**src/rtl/calc_pkg.sv**
```systemverilog
// Shared types for the calculator sequencer: button codes, ALU ops, FSM states,
// the default-width operand type and button decode helpers.
package calc_pkg;

    localparam int DEF_DIGITS = 8;
    localparam int DEF_EXP_W  = $clog2(DEF_DIGITS);

    typedef enum logic [4:0] {
        B_NONE,
        B_NUM_0, B_NUM_1, B_NUM_2, B_NUM_3, B_NUM_4,
        B_NUM_5, B_NUM_6, B_NUM_7, B_NUM_8, B_NUM_9,
        B_OP_ADD, B_OP_SUB, B_OP_MUL, B_OP_DIV, B_OP_EQ,
        B_CLEAR, B_CLEAR_ENTRY, B_NEG
    } active_button_t;

    typedef enum logic [2:0] {
        OP_NONE, OP_ADD, OP_SUB, OP_MUL, OP_DIV
    } op_t;

    typedef enum logic [1:0] {
        S_IDLE, S_ALU_REQ, S_ALU_WAIT, S_ERROR
    } state_t;

    typedef enum logic [1:0] {
        E_HOLD, E_DIGIT, E_NEG, E_CLEAR
    } entry_op_t;

    // Operand layout for the default digit count; modules build the same
    // layout from their own DIGITS parameter.
    typedef struct packed {
        logic                       sign;
        logic [DEF_EXP_W-1:0]       exp;
        logic [DEF_DIGITS-1:0][3:0] sig;
    } num_t;

    function automatic logic is_digit(input active_button_t b);
        return (b >= B_NUM_0) && (b <= B_NUM_9);
    endfunction

    function automatic logic [3:0] digit_of(input active_button_t b);
        logic [4:0] d;
        d = 5'(b) - 5'(B_NUM_0);
        return d[3:0];
    endfunction

    function automatic logic is_operator(input active_button_t b);
        return (b >= B_OP_ADD) && (b <= B_OP_DIV);
    endfunction

    function automatic op_t op_of(input active_button_t b);
        op_t o;
        case (b)
            B_OP_ADD: o = OP_ADD;
            B_OP_SUB: o = OP_SUB;
            B_OP_MUL: o = OP_MUL;
            B_OP_DIV: o = OP_DIV;
            default:  o = OP_NONE;
        endcase
        return o;
    endfunction

endpackage

```
**src/rtl/calc_entry.sv**
```systemverilog
// Operand entry datapath: appends BCD digits left-aligned, toggles sign and
// clears the entry. Purely combinational; the caller owns the registers.
module calc_entry
    import calc_pkg::*;
#(
    parameter int DIGITS = 8,
    parameter int EXP_W  = $clog2(DIGITS)
) (
    input  logic [EXP_W+4*DIGITS:0] num_i,
    input  logic                    entry_active_i,
    input  entry_op_t               op_i,
    input  logic [3:0]              digit_i,
    output logic [EXP_W+4*DIGITS:0] num_o,
    output logic                    entry_active_o
);

    typedef struct packed {
        logic                   sign;
        logic [EXP_W-1:0]       exp;
        logic [DIGITS-1:0][3:0] sig;
    } dnum_t;

    dnum_t cur;
    dnum_t nxt;
    logic  sig_zero;

    assign cur      = num_i;
    assign num_o    = nxt;
    assign sig_zero = (cur.sig == '0);

    always_comb begin
        nxt            = cur;
        entry_active_o = entry_active_i;
        unique case (op_i)
            E_HOLD: begin
            end
            E_DIGIT: begin
                // A zero display restarts at the leading position, so leading
                // zeros never consume digit slots.
                if (!entry_active_i || sig_zero) begin
                    nxt                = '0;
                    nxt.sig[DIGITS-1]  = digit_i;
                    entry_active_o     = 1'b1;
                end else if (int'(cur.exp) < DIGITS - 1) begin
                    for (int i = 0; i < DIGITS; i++) begin
                        if (i == DIGITS - 2 - int'(cur.exp)) begin
                            nxt.sig[i] = digit_i;
                        end
                    end
                    nxt.exp = cur.exp + EXP_W'(1);
                end
            end
            E_NEG: begin
                if (!sig_zero) begin
                    nxt.sign = ~cur.sign;
                end
            end
            E_CLEAR: begin
                nxt            = '0;
                entry_active_o = 1'b0;
            end
        endcase
    end

endmodule

```
**src/rtl/calc_sequencer.sv**
```systemverilog
// Calculator sequencer: button handshake, operand entry, operator chaining,
// repeat-equals and a request/done handshake to a multi-cycle ALU.
//   state      | meaning
//   S_IDLE     | accepting buttons
//   S_ALU_REQ  | alu_valid_o high, operands held
//   S_ALU_WAIT | request taken, waiting for alu_done_i
//   S_ERROR    | sticky error, only B_CLEAR has effect
module calc_sequencer
    import calc_pkg::*;
#(
    parameter int DIGITS = 8,
    parameter int EXP_W  = $clog2(DIGITS)
) (
    input  logic                    clk_i,
    input  logic                    rst_ni,
    input  logic                    button_valid_i,
    input  active_button_t          button_i,
    output logic                    button_ready_o,
    output logic                    alu_valid_o,
    input  logic                    alu_ready_i,
    output logic [EXP_W+4*DIGITS:0] alu_left_o,
    output logic [EXP_W+4*DIGITS:0] alu_right_o,
    output op_t                     alu_op_o,
    input  logic                    alu_done_i,
    input  logic [EXP_W+4*DIGITS:0] alu_result_i,
    input  logic                    alu_err_i,
    output logic [EXP_W+4*DIGITS:0] display_o,
    output logic [EXP_W+4*DIGITS:0] upper_o,
    output logic                    error_o
);

    localparam int NUM_W = EXP_W + 4 * DIGITS + 1;

    state_t           state_q, state_d;
    logic [NUM_W-1:0] display_q, display_d;
    logic [NUM_W-1:0] upper_q, upper_d;
    logic [NUM_W-1:0] last_operand_q, last_operand_d;
    logic [NUM_W-1:0] alu_left_q, alu_left_d;
    logic [NUM_W-1:0] alu_right_q, alu_right_d;
    op_t              pending_op_q, pending_op_d;
    op_t              last_op_q, last_op_d;
    op_t              alu_op_q, alu_op_d;
    logic             repeat_valid_q, repeat_valid_d;
    logic             entry_active_q, entry_active_d;
    logic             error_q, error_d;

    logic             accept;
    entry_op_t        entry_op;
    logic [3:0]       entry_digit;
    logic [NUM_W-1:0] entry_num;
    logic             entry_active_nxt;

    // Derived from the state flop so that reset drops them asynchronously.
    assign button_ready_o = (state_q == S_IDLE) || (state_q == S_ERROR);
    assign alu_valid_o    = (state_q == S_ALU_REQ);
    assign accept         = button_valid_i && button_ready_o;

    assign alu_left_o  = alu_left_q;
    assign alu_right_o = alu_right_q;
    assign alu_op_o    = alu_op_q;
    assign display_o   = display_q;
    assign upper_o     = upper_q;
    assign error_o     = error_q;

    always_comb begin
        entry_op    = E_HOLD;
        entry_digit = '0;
        if (accept && (state_q == S_IDLE)) begin
            if (is_digit(button_i)) begin
                entry_op    = E_DIGIT;
                entry_digit = digit_of(button_i);
            end else if (button_i == B_NEG) begin
                entry_op = E_NEG;
            end else if (button_i == B_CLEAR_ENTRY) begin
                entry_op = E_CLEAR;
            end
        end
    end

    calc_entry #(
        .DIGITS (DIGITS),
        .EXP_W  (EXP_W)
    ) u_entry (
        .num_i          (display_q),
        .entry_active_i (entry_active_q),
        .op_i           (entry_op),
        .digit_i        (entry_digit),
        .num_o          (entry_num),
        .entry_active_o (entry_active_nxt)
    );

    always_comb begin
        state_d        = state_q;
        display_d      = entry_num;
        entry_active_d = entry_active_nxt;
        upper_d        = upper_q;
        last_operand_d = last_operand_q;
        alu_left_d     = alu_left_q;
        alu_right_d    = alu_right_q;
        pending_op_d   = pending_op_q;
        last_op_d      = last_op_q;
        alu_op_d       = alu_op_q;
        repeat_valid_d = repeat_valid_q;
        error_d        = error_q;

        unique case (state_q)
            S_IDLE: begin
                if (accept) begin
                    if (button_i == B_CLEAR) begin
                        display_d      = '0;
                        upper_d        = '0;
                        last_operand_d = '0;
                        alu_left_d     = '0;
                        alu_right_d    = '0;
                        pending_op_d   = OP_NONE;
                        last_op_d      = OP_NONE;
                        alu_op_d       = OP_NONE;
                        repeat_valid_d = 1'b0;
                        entry_active_d = 1'b0;
                        error_d        = 1'b0;
                    end else if (is_operator(button_i)) begin
                        if ((pending_op_q != OP_NONE) && entry_active_q) begin
                            alu_left_d  = upper_q;
                            alu_right_d = display_q;
                            alu_op_d    = pending_op_q;
                            state_d     = S_ALU_REQ;
                        end else begin
                            upper_d = display_q;
                        end
                        pending_op_d   = op_of(button_i);
                        entry_active_d = 1'b0;
                    end else if (button_i == B_OP_EQ) begin
                        if (pending_op_q != OP_NONE) begin
                            alu_left_d     = upper_q;
                            alu_right_d    = display_q;
                            alu_op_d       = pending_op_q;
                            last_op_d      = pending_op_q;
                            last_operand_d = display_q;
                            repeat_valid_d = 1'b1;
                            pending_op_d   = OP_NONE;
                            state_d        = S_ALU_REQ;
                        end else if (repeat_valid_q) begin
                            alu_left_d  = display_q;
                            alu_right_d = last_operand_q;
                            alu_op_d    = last_op_q;
                            state_d     = S_ALU_REQ;
                        end
                        entry_active_d = 1'b0;
                    end
                end
            end
            S_ALU_REQ, S_ALU_WAIT: begin
                // Done is honoured in REQ only together with the handshake.
                if (alu_done_i && ((state_q == S_ALU_WAIT) || alu_ready_i)) begin
                    if (alu_err_i) begin
                        error_d   = 1'b1;
                        display_d = '0;
                        state_d   = S_ERROR;
                    end else begin
                        display_d = alu_result_i;
                        upper_d   = alu_result_i;
                        state_d   = S_IDLE;
                    end
                end else if ((state_q == S_ALU_REQ) && alu_ready_i) begin
                    state_d = S_ALU_WAIT;
                end
            end
            S_ERROR: begin
                if (accept && (button_i == B_CLEAR)) begin
                    display_d      = '0;
                    upper_d        = '0;
                    last_operand_d = '0;
                    alu_left_d     = '0;
                    alu_right_d    = '0;
                    pending_op_d   = OP_NONE;
                    last_op_d      = OP_NONE;
                    alu_op_d       = OP_NONE;
                    repeat_valid_d = 1'b0;
                    entry_active_d = 1'b0;
                    error_d        = 1'b0;
                    state_d        = S_IDLE;
                end
            end
        endcase
    end

    always_ff @(posedge clk_i or negedge rst_ni) begin
        if (!rst_ni) begin
            state_q        <= S_IDLE;
            display_q      <= '0;
            upper_q        <= '0;
            last_operand_q <= '0;
            alu_left_q     <= '0;
            alu_right_q    <= '0;
            pending_op_q   <= OP_NONE;
            last_op_q      <= OP_NONE;
            alu_op_q       <= OP_NONE;
            repeat_valid_q <= 1'b0;
            entry_active_q <= 1'b0;
            error_q        <= 1'b0;
        end else begin
            state_q        <= state_d;
            display_q      <= display_d;
            upper_q        <= upper_d;
            last_operand_q <= last_operand_d;
            alu_left_q     <= alu_left_d;
            alu_right_q    <= alu_right_d;
            pending_op_q   <= pending_op_d;
            last_op_q      <= last_op_d;
            alu_op_q       <= alu_op_d;
            repeat_valid_q <= repeat_valid_d;
            entry_active_q <= entry_active_d;
            error_q        <= error_d;
        end
    end

endmodule

```
**config.mk**
```make
export PLATFORM = asap7
export DESIGN_NAME = calc_sequencer
export DESIGN_NICKNAME = d
export VERILOG_FILES = /design/src/rtl/calc_pkg.sv /design/src/rtl/calc_entry.sv /design/src/rtl/calc_sequencer.sv
export SDC_FILE = /design/constraint.sdc
export NUM_CORES = 1
export LEC_CHECK = 0
export BUFFER_PORTS_ARGS = -buffer_cell BUFx4_ASAP7_75t_R
export CORE_MARGIN = 2
export CORE_UTILIZATION = 55
export CORNER = BC
export DETAILED_ROUTE_END_ITERATION = 8
export PLACE_DENSITY = 0.79
export SLEW_MARGIN = 0
export SYNTH_ARGS = -nofsm -noshare
export SYNTH_HDL_FRONTEND = slang
export SYNTH_HIERARCHICAL = 1
export SYNTH_MINIMUM_KEEP_SIZE = 0
export SYNTH_SLANG_ARGS = --single-unit
```
**constraint.sdc**
```tcl
# times in ps, capacitances in fF
create_clock -name clk_i -period 290 [get_ports clk_i]
set_input_delay 14.5 -clock clk_i [delete_from_list [all_inputs] [get_ports clk_i]]
set_output_delay 14.5 -clock clk_i [all_outputs]
set_load 2 [all_outputs]
```
=== After elaboration in Yosys (flattened, before gate mapping) ===
Cells that the tools add are included.
W data, S select, Z words.

* $add $sub $neg: 3
* Mux-type cells: 110
* Magnitude comparators: 5
* Divide/modulo/power cells: 0
* Eq/ne operators: 41
* $mul: 0
* Bitwise gates (word level): 1
* Reduce and logical (&&, ||, !) cells: 24
* Shift-type cells: 0

{| class="wikitable"
|+ Operator list
! operator !! count
|-
| $mux W36 || 31
|-
| $pmux W36 S2 || 3
|-
| $pmux W36 S3 || 2
|-
| $eq A4 B32 Y1 const A || 4
|-
| $mux W35 || 2
|-
| $pmux W35 S2 || 1
|-
| $eq A3 B32 Y1 const A || 2
|-
| $logic_not A32 Y1 || 2
|-
| $mux W3 || 18
|-
| $mux W4 || 10
|-
| $eq A2 B32 Y1 const A || 1
|-
| $mux W2 || 15
|-
| $eq A5 B4 Y1 const B || 5
|-
| $mux W1 || 18
|-
| $pmux W3 S2 || 3
|-
| $reduce_and A6 Y1 || 3
|-
| $eq A5 B5 Y1 const B || 3
|-
| $ne A3 B1 Y1 const B || 4
|-
| $pmux W3 S4 || 1
|-
| $le A5 B4 Y1 const B || 2
|-
| $ne A2 B2 Y1 const B || 5
|-
| $reduce_and A5 Y1 || 2
|-
| $ne A3 B2 Y1 const B || 3
|-
| $eq A2 B2 Y1 const B || 4
|-
| 24 further kinds || 40
|}

* Word-level logic and storage cells: 196
* Latch bits: 0
* Memories: 0
* Bits in writable memories: 0
* Bits in registers: 194
* Output and inout port bits: 150
* Bits in read-only memories: 0
* Bits of input ports: 47

=== Depth between registers and ports, before layout ===
Gate-level depths: netlist (run 1).

* Depth after elaboration: 12
* Gate-level depth with buffers: 12
* Mapped depth without buffers: 10

=== Cells and area by module ===
The synthesis (run 1) kept the hierarchy.

{| class="wikitable"
|+ By module, submodules not included
! module !! seq. area each (sq um) !! times used !! cells an instance !! area an instance (sq um)
|-
| calc_sequencer || 73.542 || 1 || 1,132 || 157.172
|-
| calc_entry || 0.000 || 1 || 99 || 9.914
|}

=== Worst setup path after synthesis (run 1) ===
OpenSTA, ideal clock, no wires.

* Path type: flip-flop to flip-flop
* Start: reg state_q[0]
* End: reg display_q[14], in the netlist display_o[14]
* Arrival time: 246.8 ps
* Clock period less this slack: 252.4 ps
* Setup time: 5.6 ps
* Data required time: 284.4 ps
* Setup slack: 37.6 ps
* Path buffers: 1
* Cell stages (with the launch flop): 11
* Cell sequence: DFFASRHQNx1 > BUFx4f > AND3x1 > AND4x1 > OA21x2 > INVx1 > NAND2x1 > NOR2x1 > AO21x1 > AO32x1 > AO22x1

* Elaborated cells between the ends (all ways): 24
* Classes of those cells: eq/ne (5); mux (11); reduce/logical (8)

{| class="wikitable"
|+ RTL lines
! element !! RTL line !! text
|-
| start, declared || calc_sequencer.sv:34 || <nowiki>state_t state_q, state_d;</nowiki>
|-
| start signal, assigned || calc_sequencer.sv:202 || <nowiki>state_q <= state_d;</nowiki>
|-
| $eq A2 B2 Y1 or $logic_not A2 Y1 (tied branches) || calc_sequencer.sv:54, calc_sequencer.sv:68 ||
|-
| $logic_or A1 B1 Y1 || calc_sequencer.sv:54 || <nowiki>assign button_ready_o = (state_q == S_IDLE) || (state_q == S_ERROR);</nowiki>
|-
| $logic_and A1 B1 Y1 || calc_sequencer.sv:56 || <nowiki>assign accept = button_valid_i && button_ready_o;</nowiki>
|-
| $logic_and A1 B1 Y1 * || calc_sequencer.sv:68 || <nowiki>if (accept && (state_q == S_IDLE)) begin</nowiki>
|-
| $mux W2 * || calc_sequencer.sv:68 ||
|-
| net entry_op[1] || calc_sequencer.sv:48 || <nowiki>entry_op_t entry_op;</nowiki>
|-
| $eq A2 B2 Y1 or $eq A2 B1 Y1 (tied branches) || calc_entry.sv:34 || <nowiki>unique case (op_i)</nowiki>
|-
| $pmux W35 S2 * || calc_entry.sv:34 ||
|-
| net entry_num[14] || calc_sequencer.sv:50 || <nowiki>logic [NUM_W-1:0] entry_num;</nowiki>
|-
| $mux W36 || calc_sequencer.sv:109 || <nowiki>if (button_i == B_CLEAR) begin</nowiki>
|-
| $mux W36 || calc_sequencer.sv:108 || <nowiki>if (accept) begin</nowiki>
|-
| $pmux W36 S3 * || calc_sequencer.sv:106 || <nowiki>unique case (state_q)</nowiki>
|-
| net display_d[14] || calc_sequencer.sv:35 || <nowiki>logic [NUM_W-1:0] display_q, display_d;</nowiki>
|-
| end signal, assigned || calc_sequencer.sv:203 || <nowiki>display_q <= display_d;</nowiki>
|-
| end, declared || calc_sequencer.sv:35 ||
|}

The timed path passes the listed nets; every way through them passes the cells marked *.
A chain may end at the register's enable or synchronous reset.

=== Worst setup path in the final report (run 1) ===
* Start: reg display_q[22], in the netlist display_o[22]
* End: reg display_q[18], in the netlist display_o[18]

* Cells in the longest elaborated chain, start to end: 7
* Elaborated cells between the ends (all ways): 9
* Classes of those cells: mux (7); reduce/logical (2)

{| class="wikitable"
|+ RTL lines
! element !! RTL line !! text
|-
| $logic_not A32 Y1 * || calc_entry.sv:29 || <nowiki>assign sig_zero = (cur.sig == '0);</nowiki>
|-
| $logic_or A1 B1 Y1 * || calc_entry.sv:40 || <nowiki>if (!entry_active_i || sig_zero) begin</nowiki>
|-
| $mux W35 * || calc_entry.sv:40 ||
|-
| $pmux W35 S2 * || calc_entry.sv:34 ||
|-
| net entry_num[18] || calc_sequencer.sv:50 ||
|-
| $mux W36 || calc_sequencer.sv:109 ||
|-
| $mux W36 || calc_sequencer.sv:108 ||
|-
| $pmux W36 S3 * || calc_sequencer.sv:106 ||
|-
| net display_d[18] || calc_sequencer.sv:35 ||
|}

Marked as above.

==> flow_summary.toml, run 1 <==
[synth]
synth.cell_area_um2 = 167.1
synth.distinct_cells = 35
synth_ff_type = "DFFASRHQNx1"
synth_top_area_frac = 0.4401
async_flop_share = 1.000
syn_area_per_cell_um2 = 0.1357
ys_warn_count = 33
yosysSeqAreaShare = 0.4401
synth_seq_cells = 194
synth.area.top_cells = "DFFASRHQNx1 44%, AOI21x1 8.0%, OR3x1 6.0%"
syn_inst = 1231
yosysTopAreaCell = "DFFASRHQNx1"

[route]
dr.pass1.iters = 4
wl_per_cell_um = 2.521
dr_wl_m3_um = 2210
ant_nets = 0
remaining_drc_errors = 0
wirelength_m2_um = 1505
initialDrtViolationCount = 504
viasPerCell = 7.733
vias = 14200
m4_length_um = 776
wl_um = 4629

[setup_path]
crit_type = "reg2reg"
crit_end = "display_o[18]$_DFF_PN0_"
arrival_ps = 344
crit_path_end_kind = "flip-flop"
worstReg2RegEnd = "display_o[18]$_DFF_PN0_"
cp-start-kind = "flip-flop"
crit_start = "display_o[22]$_DFF_PN0_"
cp_max_fo = 29
rr_worst_depth = 8
r2r-start = "display_o[22]$_DFF_PN0_"
required_ps = 350
rrSetupSlack_ps = 6

[sta]
slew-limit-headroom = 0.4346
finalSetupViolCount = 0
fin_skew_ps = 5.028
layout_min_cycle_time_ps = 283.6
worst-slew-pin-transition_ps = 180.9
hold_viol_final = 0
drv_slew = 0
finalSetupTns_ps = 0
rsz0062_at_grt = "false"
period_share = 0.9778
fmax_mhz = 3527

[power]
powerDensity_mw_per_mm2 = 30340
ir_drop_mv = 12.13
p_leak_nw = 114.4
design_power_total_mw = 6.342

[clock_tree]
tritoncts = "done"
cts.htree.levels = 4
cts_max_path_buffers = 2
clock_sinks = 194
path_clk_slew_ps = 17
clk_latency_ps = 65
postCtsSetupBuffers = 0
cts-root-buf = "BUFx4"
cts_buffers = 17

[finish]
fillers = 1583
nNetsFinal = 1744
drive_gt1_frac = 0.3421
fin_util = 0.7088
area_growth_pct = 25.08
n_antenna_cell = 0

[floorplanning]
placeableCoreArea_um2 = 294.9
die-area_um2 = 459.2
fp.dieW_um = 21.43
die_h_um = 21.43
start_util = 0.5667
io_pins = 197
rows = 63

[placement]
hpwlAfterDp_um = 3395
io_buffers = 196
place.gp.congestion = 0.6206

[run_status]
status = "finished, final reports clean"

[worst_hold_path]
hold_path_class = "in2reg"

[global_route]
grt_overflow_total = 0
track_usage = 0.1195
grt_pass1_vias = 12390
grt_pass1_wl_um = 7053
grt_max_degree = 77

[flow_run]
cap_viol_max_count = 0
## critical path, cell delays in order, from the launching register on
cell	delay [ps]
DFFASRHQNx1	46
INVx1	16
OR4x1	26
OR5x1	37
OR4x1	42
AND2x2	45
AO32x1	32
AO22x1	18
BUFx2	15
## area by class of cell
type	count	area, µm²	area share
Clock buffer	23	4.432	0.02121
Clock inverter	9	0.8311	0.003977
Inverter	164	7.203	0.03446
Multi-Input combinational cell	765	77.32	0.3700
Sequential cell	194	73.54	0.3519
Tap cell	126	3.674	0.01758
Tie cell	194	8.486	0.04060
Timing Repair Buffer	361	33.50	0.1603
## per-layer routing
metal,share of wire,global-route usage
M4,0.17,0.04942
M6,0.00022,0.0005344
M7,0.00022,0.0003687
M3,0.48,0.2321
M2,0.33,0.2812
M5,0.029,0.02239
## cell usage in the layout, fill, tap and decap left out, types with 7 or more instances in the layout
cell	Yosys	routed
BUFx2	82	129
OR3x1	114	114
OA21x2	47	47
OAI21x1	11	11
OA211x2	74	74
BUFx10	0	16
AO32x1	36	36
AO22x1	36	36
TIEHIx1	1	194
BUFx4	0	197
NAND2x1	46	44
AO21x1	90	90
AND3x1	88	88
OR5x1	7	7
BUFx3	10	20
OR4x1	7	7
NOR2x1	14	14
AND2x2	60	60
BUFx6f	12	15
DFFASRHQNx1	194	194
AOI21x1	115	115
INVx1	162	162
## metrics by stage
step	cells	hold slack [ps]	area, µm²	setup slack [ps]
2_1_floorplan	1424	-2.404	175.5	37.58
3_3_place_gp	1676	26.75	194.3	18.18
3_5_place_dp	1676	25.68	194.3	13.34
4_1_cts	1836	0.8409	208.9	1.901
5_1_grt	1836	0.2746	209.0	0.2638
6_report	1836	3.194	209.0	6.438
## flip-flops by register name, indices dropped and copies added (netlist names)
register        cells
last_op_q           3
entry_active_q      1
pending_op_q        3
repeat_valid_q      1
alu_op_o            3
last_operand_q     36
alu_right_o        36
error_o             1
display_o          36
state_q             2
upper_o            36
alu_left_o         36
## worst min-delay path by stage
stage / from / endpoint / slack (ps) / cells past startpoint
3_3_place_gp: rst_ni / error_o$_DFFE_PN0P_ / 27 / 1
6_report: alu_result_i[11] / upper_o[11]$_DFFE_PN0P_ / 3 / 5
2_1_floorplan: rst_ni / alu_left_o[0]$_DFFE_PN0P_ / -2 / 0
3_5_place_dp: rst_ni / error_o$_DFFE_PN0P_ / 26 / 1
4_1_cts: button_i[3] / pending_op_q[2]$_DFFE_PN0P_ / 0.8 / 4
5_1_grt: button_i[3] / pending_op_q[2]$_DFFE_PN0P_ / 0.3 / 4
## synth_stat cells (2+ instances only)
master and number:
DFFASRHQNx1 194, INVx1 162, AOI21x1 115, OR3x1 114, AO21x1 90, AND3x1 88, BUFx2 82, OA211x2 74
AND2x2 60, OA21x2 47, NAND2x1 46, AO22x1 36, AO32x1 36, NOR2x1 14, BUFx6f 12, OAI21x1 11
BUFx3 10, OR4x1 7, OR5x1 7, AND4x1 5, AOI22x1 3, OR2x2 3, BUFx4f 2, INVx2 2
## kinds of logic after synthesis
| logic type | share of synthesized area |
|---|---|
| AO/OA/AOI/OAI | 0.2761 |
| XOR/XNOR | 0.002007 |
| other | 0.0002618 |
| flip-flops | 0.4401 |
| AND/OR/NAND/NOR | 0.1839 |
| buffers and inverters | 0.09756 |
## power by group
part           switching, mW  total, mW  internal [mW]
clock                  0.389      0.832          0.443
combinational           1.59       3.35           1.76
sequential             0.438       2.16           1.73
## what timing repair did
| action | 4_1_cts | 5_1_grt |
|---|---|---|
| endpoints found under the setup margin | 1 | 34 |
| hold buffers | 128 | 0 |
| resized for setup | 2 | 3 |
| endpoints found under the hold margin | 125 | 0 |
No activity file was read; power rests on OpenSTA's default activity.
==> inputs of run 2 (changes only) <==
CORE_ASPECT_RATIO = 1.5   (was default)
==> flow_summary.toml, run 2 (synthesis results as in run 1) <==
[global_route]
grt_pass1_vias = 12450
grt_pass1_wl_um = 6954
grt_overflow_total = 0
track_usage = 0.1186
grt_max_degree = 80

[sta]
finalSetupViolCount = 0
fmax_mhz = 3458
hold_viol_final = 0
rsz0062_at_grt = "false"
worst-slew-pin-transition_ps = 254.9
slew-limit-headroom = 0.2034
period_share = 0.9973
layout_min_cycle_time_ps = 289.2
fin_skew_ps = 9.780
drv_slew = 0
finalSetupTns_ps = 0

[run_status]
status = "finished, final reports clean"

[clock_tree]
cts-root-buf = "BUFx4"
clock_sinks = 194
cts.htree.levels = 4
cts_max_path_buffers = 2
cts_buffers = 17
clk_latency_ps = 70
postCtsSetupBuffers = 0
path_clk_slew_ps = 15
tritoncts = "done"

[setup_path]
crit_type = "reg2reg"
cp_num_buf_inv = 2
crit_path_end_kind = "flip-flop"
path_depth = 8
slowest_delay_ps = 48
required_ps = 341
arrival_ps = 340
slowest_stage = "DFFASRHQNx1"
cp_max_fo = 48
rr_worst_depth = 8
critical_path.top_delay_family = "simple AND/OR/NAND/NOR gates"
cp_cell_sequence = "BUFx6f > NOR2x1 > AND5x1 > OA21x2 > OAI22x1 > BUFx6f > NAND2x1 > OA21x2"
cp-start-kind = "flip-flop"

[finish]
fin_cells = 1875
drive_gt1_frac = 0.3455
n_antenna_cell = 0
final_cell_mix = "197 x BUFx4, 194 x DFFASRHQNx1, 194 x TIEHIx1, 162 x INVx1, 144 x BUFx2"
nNetsFinal = 1755
final_common_cell = "BUFx4"
stdcell_area_um2 = 210.1
area_growth_pct = 25.72
fillers = 1552

[route]
dr.pass1.iters = 4
wirelength_m2_um = 1381
initialDrtViolationCount = 461
remaining_drc_errors = 0
wl_um = 4579
dr_wl_m3_um = 2337
ant_nets = 0
viasPerCell = 7.530
m4_length_um = 684
wl_per_cell_um = 2.442
vias = 14120

[placement]
io_buffers = 196
placed_cells = 1704
hpwlAfterDp_um = 3375
dpl-instance-area_um2 = 194.9
place.gp.congestion = 0.6409

[floorplanning]
die-area_um2 = 462.1
fp.dieW_um = 18.23
placeableCoreArea_um2 = 298.0
io_pins = 197
die_h_um = 25.35
rows = 78
start_util = 0.5608

[power]
ir_drop_mv = 9.526
powerDensity_mw_per_mm2 = 29830
p_leak_nw = 114.0

[flow_run]
cap_viol_max_count = 0

[worst_hold_path]
hold_path_class = "in2reg"
holdPathStages = 5
-- run 2: cell count changes in the layout (fill, tap and decap cells not counted), sizes merged --
cell and change:
BUF +11, INV -2
-- run 2: path summary, 6_finish.rpt --
| kind | startpoint | to | slack (ps) |
|---|---|---|---|
| max in group asynchronous | rst_ni | upper_o[28]$_DFFE_PN0P_ | 184 |
| min in group asynchronous | rst_ni | last_operand_q[8]$_DFFE_PN0P_ | 8 |
| setup reg to reg | state_q[1]$_DFFE_PN0P_ | upper_o[9]$_DFFE_PN0P_ | 0.8 |
| hold reg to reg | last_operand_q[6]$_DFFE_PN0P_ | last_operand_q[6]$_DFFE_PN0P_ | 39 |
| hold / removal | alu_result_i[32] | display_o[32]$_DFF_PN0_ | 2 |
| setup / recovery | state_q[1]$_DFFE_PN0P_ | upper_o[9]$_DFFE_PN0P_ | 0.8 |
-- run 2: timing repair --
| action | 4_1_cts | 5_1_grt |
|---|---|---|
| setup endpoints to repair | 0 | 23 |
| resized for setup | 0 | 3 |
| hold endpoints to repair | 146 | 13 |
| hold buffers | 131 | 10 |
-- run 2: stage by stage --
step                  util  worst slack, ps  hold slack, ps  total power, mW
floorplan                -            37.58          -2.404            4.415
global placement    0.6540            24.86           36.79            5.339
detailed placement  0.6540            23.45           37.06            5.379
CTS                 0.7021            3.130           1.319            6.251
global route        0.7050          0.03203         0.09461            6.465
finish              0.7050           0.7851           1.614            6.266
-- run 2: metal layers --
metal,share of wire,track usage,up-vias
M2,0.30,0.2506,7551
M7,0.0011,0.001325,-
M1,-,-,5045
M4,0.15,0.04454,167
M3,0.51,0.2506,1352
M6,0,0,2
M5,0.037,0.03201,2
-- run 2: layout make-up --
type	count	area (µm²)	share of cell area
multi-input combinational	765	77.38	0.3683
tap	156	4.549	0.02165
clock buffer	23	4.170	0.01985
timing repair buffer	372	34.13	0.1625
sequential	194	73.54	0.3501
inverter	164	7.203	0.03429
clock inverter	7	0.6124	0.002915
tie	194	8.486	0.04039
-- run 2: worst reg2reg max path, stage by stage, from the launching register on --
cell	delay, ps
DFFASRHQNx1	48
BUFx6f	29
NOR2x1	17
AND5x1	38
OA21x2	25
OAI22x1	14
BUFx6f	23
NAND2x1	63
OA21x2	19
-- run 2: report_power, final --
group / internal [mW] / switching, mW / total [mW]
Combinational: 1.75 / 1.57 / 3.32
Clock: 0.410 / 0.373 / 0.783
Sequential: 1.73 / 0.430 / 2.16
Total: 3.89 / 2.38 / 6.27
==> inputs of run 3 (changes only) <==
CORE_ASPECT_RATIO = default   (was 1.5)
HOLD_SLACK_MARGIN = 2.0   (was default)
clock period = 314 ps   (was 290 ps; I/O delays follow)
==> flow_summary.toml, run 3 (synthesis results as in run 1) <==
[clock_tree]
postCtsSetupBuffers = 0
tritoncts = "done"
cts_max_path_buffers = 2
cts_buffers = 17
cts.htree.levels = 4
clk_latency_ps = 66
cts-root-buf = "BUFx4"
path_clk_slew_ps = 16
cts_resized = 0
cts_hold_buf = 131
clock_sinks = 194

[power]
design_power_total_mw = 5.767
p_clk_frac = 0.121
switching_share = 0.3848
internal-power_mw = 3.548
powerDensity_mw_per_mm2 = 27690
comb_power_share = 0.532
p_seq_frac = 0.346
p_sw_mw = 2.219
ir_drop_mv = 9.906
p_leak_nw = 113.1

[setup_path]
crit_start = "display_o[26]$_DFF_PN0_"
r2r-start = "display_o[26]$_DFF_PN0_"
rr_worst_depth = 8
required_ps = 373
crit_path_end_kind = "flip-flop"
cp-start-kind = "flip-flop"
arrival_ps = 342
worstReg2RegEnd = "display_o[27]$_DFF_PN0_"
slowest_stage = "DFFASRHQNx1"
cp_cell_sequence = "INVx1 > OR4x1 > OR5x1 > OR4x1 > AND2x2 > AO32x1 > AO22x1 > BUFx2"
crit_top_cell = "OR4x1"
rrSetupSlack_ps = 31
crit_end = "display_o[27]$_DFF_PN0_"
crit_type = "reg2reg"
slowest_delay_ps = 45
cp_max_fo = 29

[sta]
rsz0062_at_grt = "false"
worst-slew-pin-transition_ps = 176.1
finalSetupTns_ps = 0
period_share = 0.9027
slew-limit-headroom = 0.4496
fmax_mhz = 3528
setup_slack_ps = 30.56
layout_min_cycle_time_ps = 283.4
hold_viol_final = 0
finalSetupViolCount = 0
fin_skew_ps = 5.275
drv_slew = 0

[global_route]
grt_max_degree = 77
track_usage = 0.1178
grt_use_m2 = 0.2873
grt_overflow_total = 0
grt_pass1_wl_um = 6963
m3_usage = 0.2287
grt_pass1_vias = 12210
m4_usage = 0.04215
grt.busiest_layer = "M2"

[route]
dr_wl_m3_um = 2157
wl_um = 4548
m4_length_um = 738
dr.pass1.iters = 4
vias = 14280
remaining_drc_errors = 0
wirelength_m2_um = 1539
initialDrtViolationCount = 419
ant_nets = 0
viasPerCell = 7.786
wl_per_cell_um = 2.480

[floorplanning]
rows = 63
die-area_um2 = 459.2
start_util = 0.5667
placeableCoreArea_um2 = 294.9
io_pins = 197
fp.dieW_um = 21.43
die_h_um = 21.43

[placement]
place.gp.congestion = 0.6022
place_ws_ps = 51.06
hpwlAfterDp_um = 3321
io_buffers = 196

[finish]
final_common_cell = "BUFx4"
drive_gt1_frac = 0.3407
area_growth_pct = 24.66
nNetsFinal = 1742
final_cell_mix = "197 x BUFx4, 194 x DFFASRHQNx1, 194 x TIEHIx1, 162 x INVx1, 136 x BUFx2"
n_antenna_cell = 0

[worst_hold_path]
hold_path_class = "in2reg"
holdPathStages = 5

[flow_run]
cap_viol_max_count = 0

[run_status]
status = "finished, final reports clean"
run 3: changes by cell type in the layout (fill, tap and decap cells not counted), sizes merged:
cell	change
BUF	-15
CKINVDC	+1
INV	+3
run 3: final cells by class:
class                      count  area, µm²
multi-input combinational    765      77.26
tie                          194      8.486
timing repair buffer         359      33.27
tap                          126      3.674
fill                        1572      86.56
sequential                   194      73.54
inverter                     164      7.203
clock buffer                  21      3.660
clock inverter                11      1.196
run 3: worst min path at each step:
stage	start	endpoint	slack [ps]
after floorplan	rst_ni	alu_left_o[0]$_DFFE_PN0P_	-1
after global placement	alu_result_i[15]	display_o[15]$_DFF_PN0_	38
after detailed placement	alu_result_i[22]	display_o[22]$_DFF_PN0_	38
after CTS	alu_result_i[14]	upper_o[14]$_DFFE_PN0P_	3
after global routing	alu_result_i[15]	display_o[15]$_DFF_PN0_	2
final	alu_result_i[14]	upper_o[14]$_DFFE_PN0P_	4
run 3: power groups by stage:
stage | clock, mW | combinational, mW | sequential (mW)
after floorplan | 0 | 2.13 | 1.95
after global placement | 0 | 2.93 | 2.01
after detailed placement | 0 | 2.96 | 2.02
after CTS | 0.697 | 3.06 | 1.99
after global routing | 0.723 | 3.20 | 2.02
final | 0.700 | 3.07 | 2.00
run 3: critical path, delay by kind of cell, from the launching register on:
kind,cells,cell delay [ps]
compound gates,2,50
buf+inv,2,29
flops,1,45
simple gates,4,143
run 3: per-stage QoR:
step,utilization,cells,hold slack (ps),area [µm²]
2_1_floorplan,-,1424,-1.204,175.5
3_3_place_gp,0.6573,1670,38.00,193.8
3_5_place_dp,0.6573,1670,38.16,193.8
4_1_cts,0.7062,1833,2.800,208.2
5_1_grt,0.7064,1834,2.280,208.3
6_report,0.7064,1834,4.145,208.3
run 3: per-layer routing:
metal,share of wire,vias up
M3,0.47,1456
M6,0,0
M4,0.16,145
M1,-,5021
M2,0.34,7657
M5,0.025,0
M7,0,-
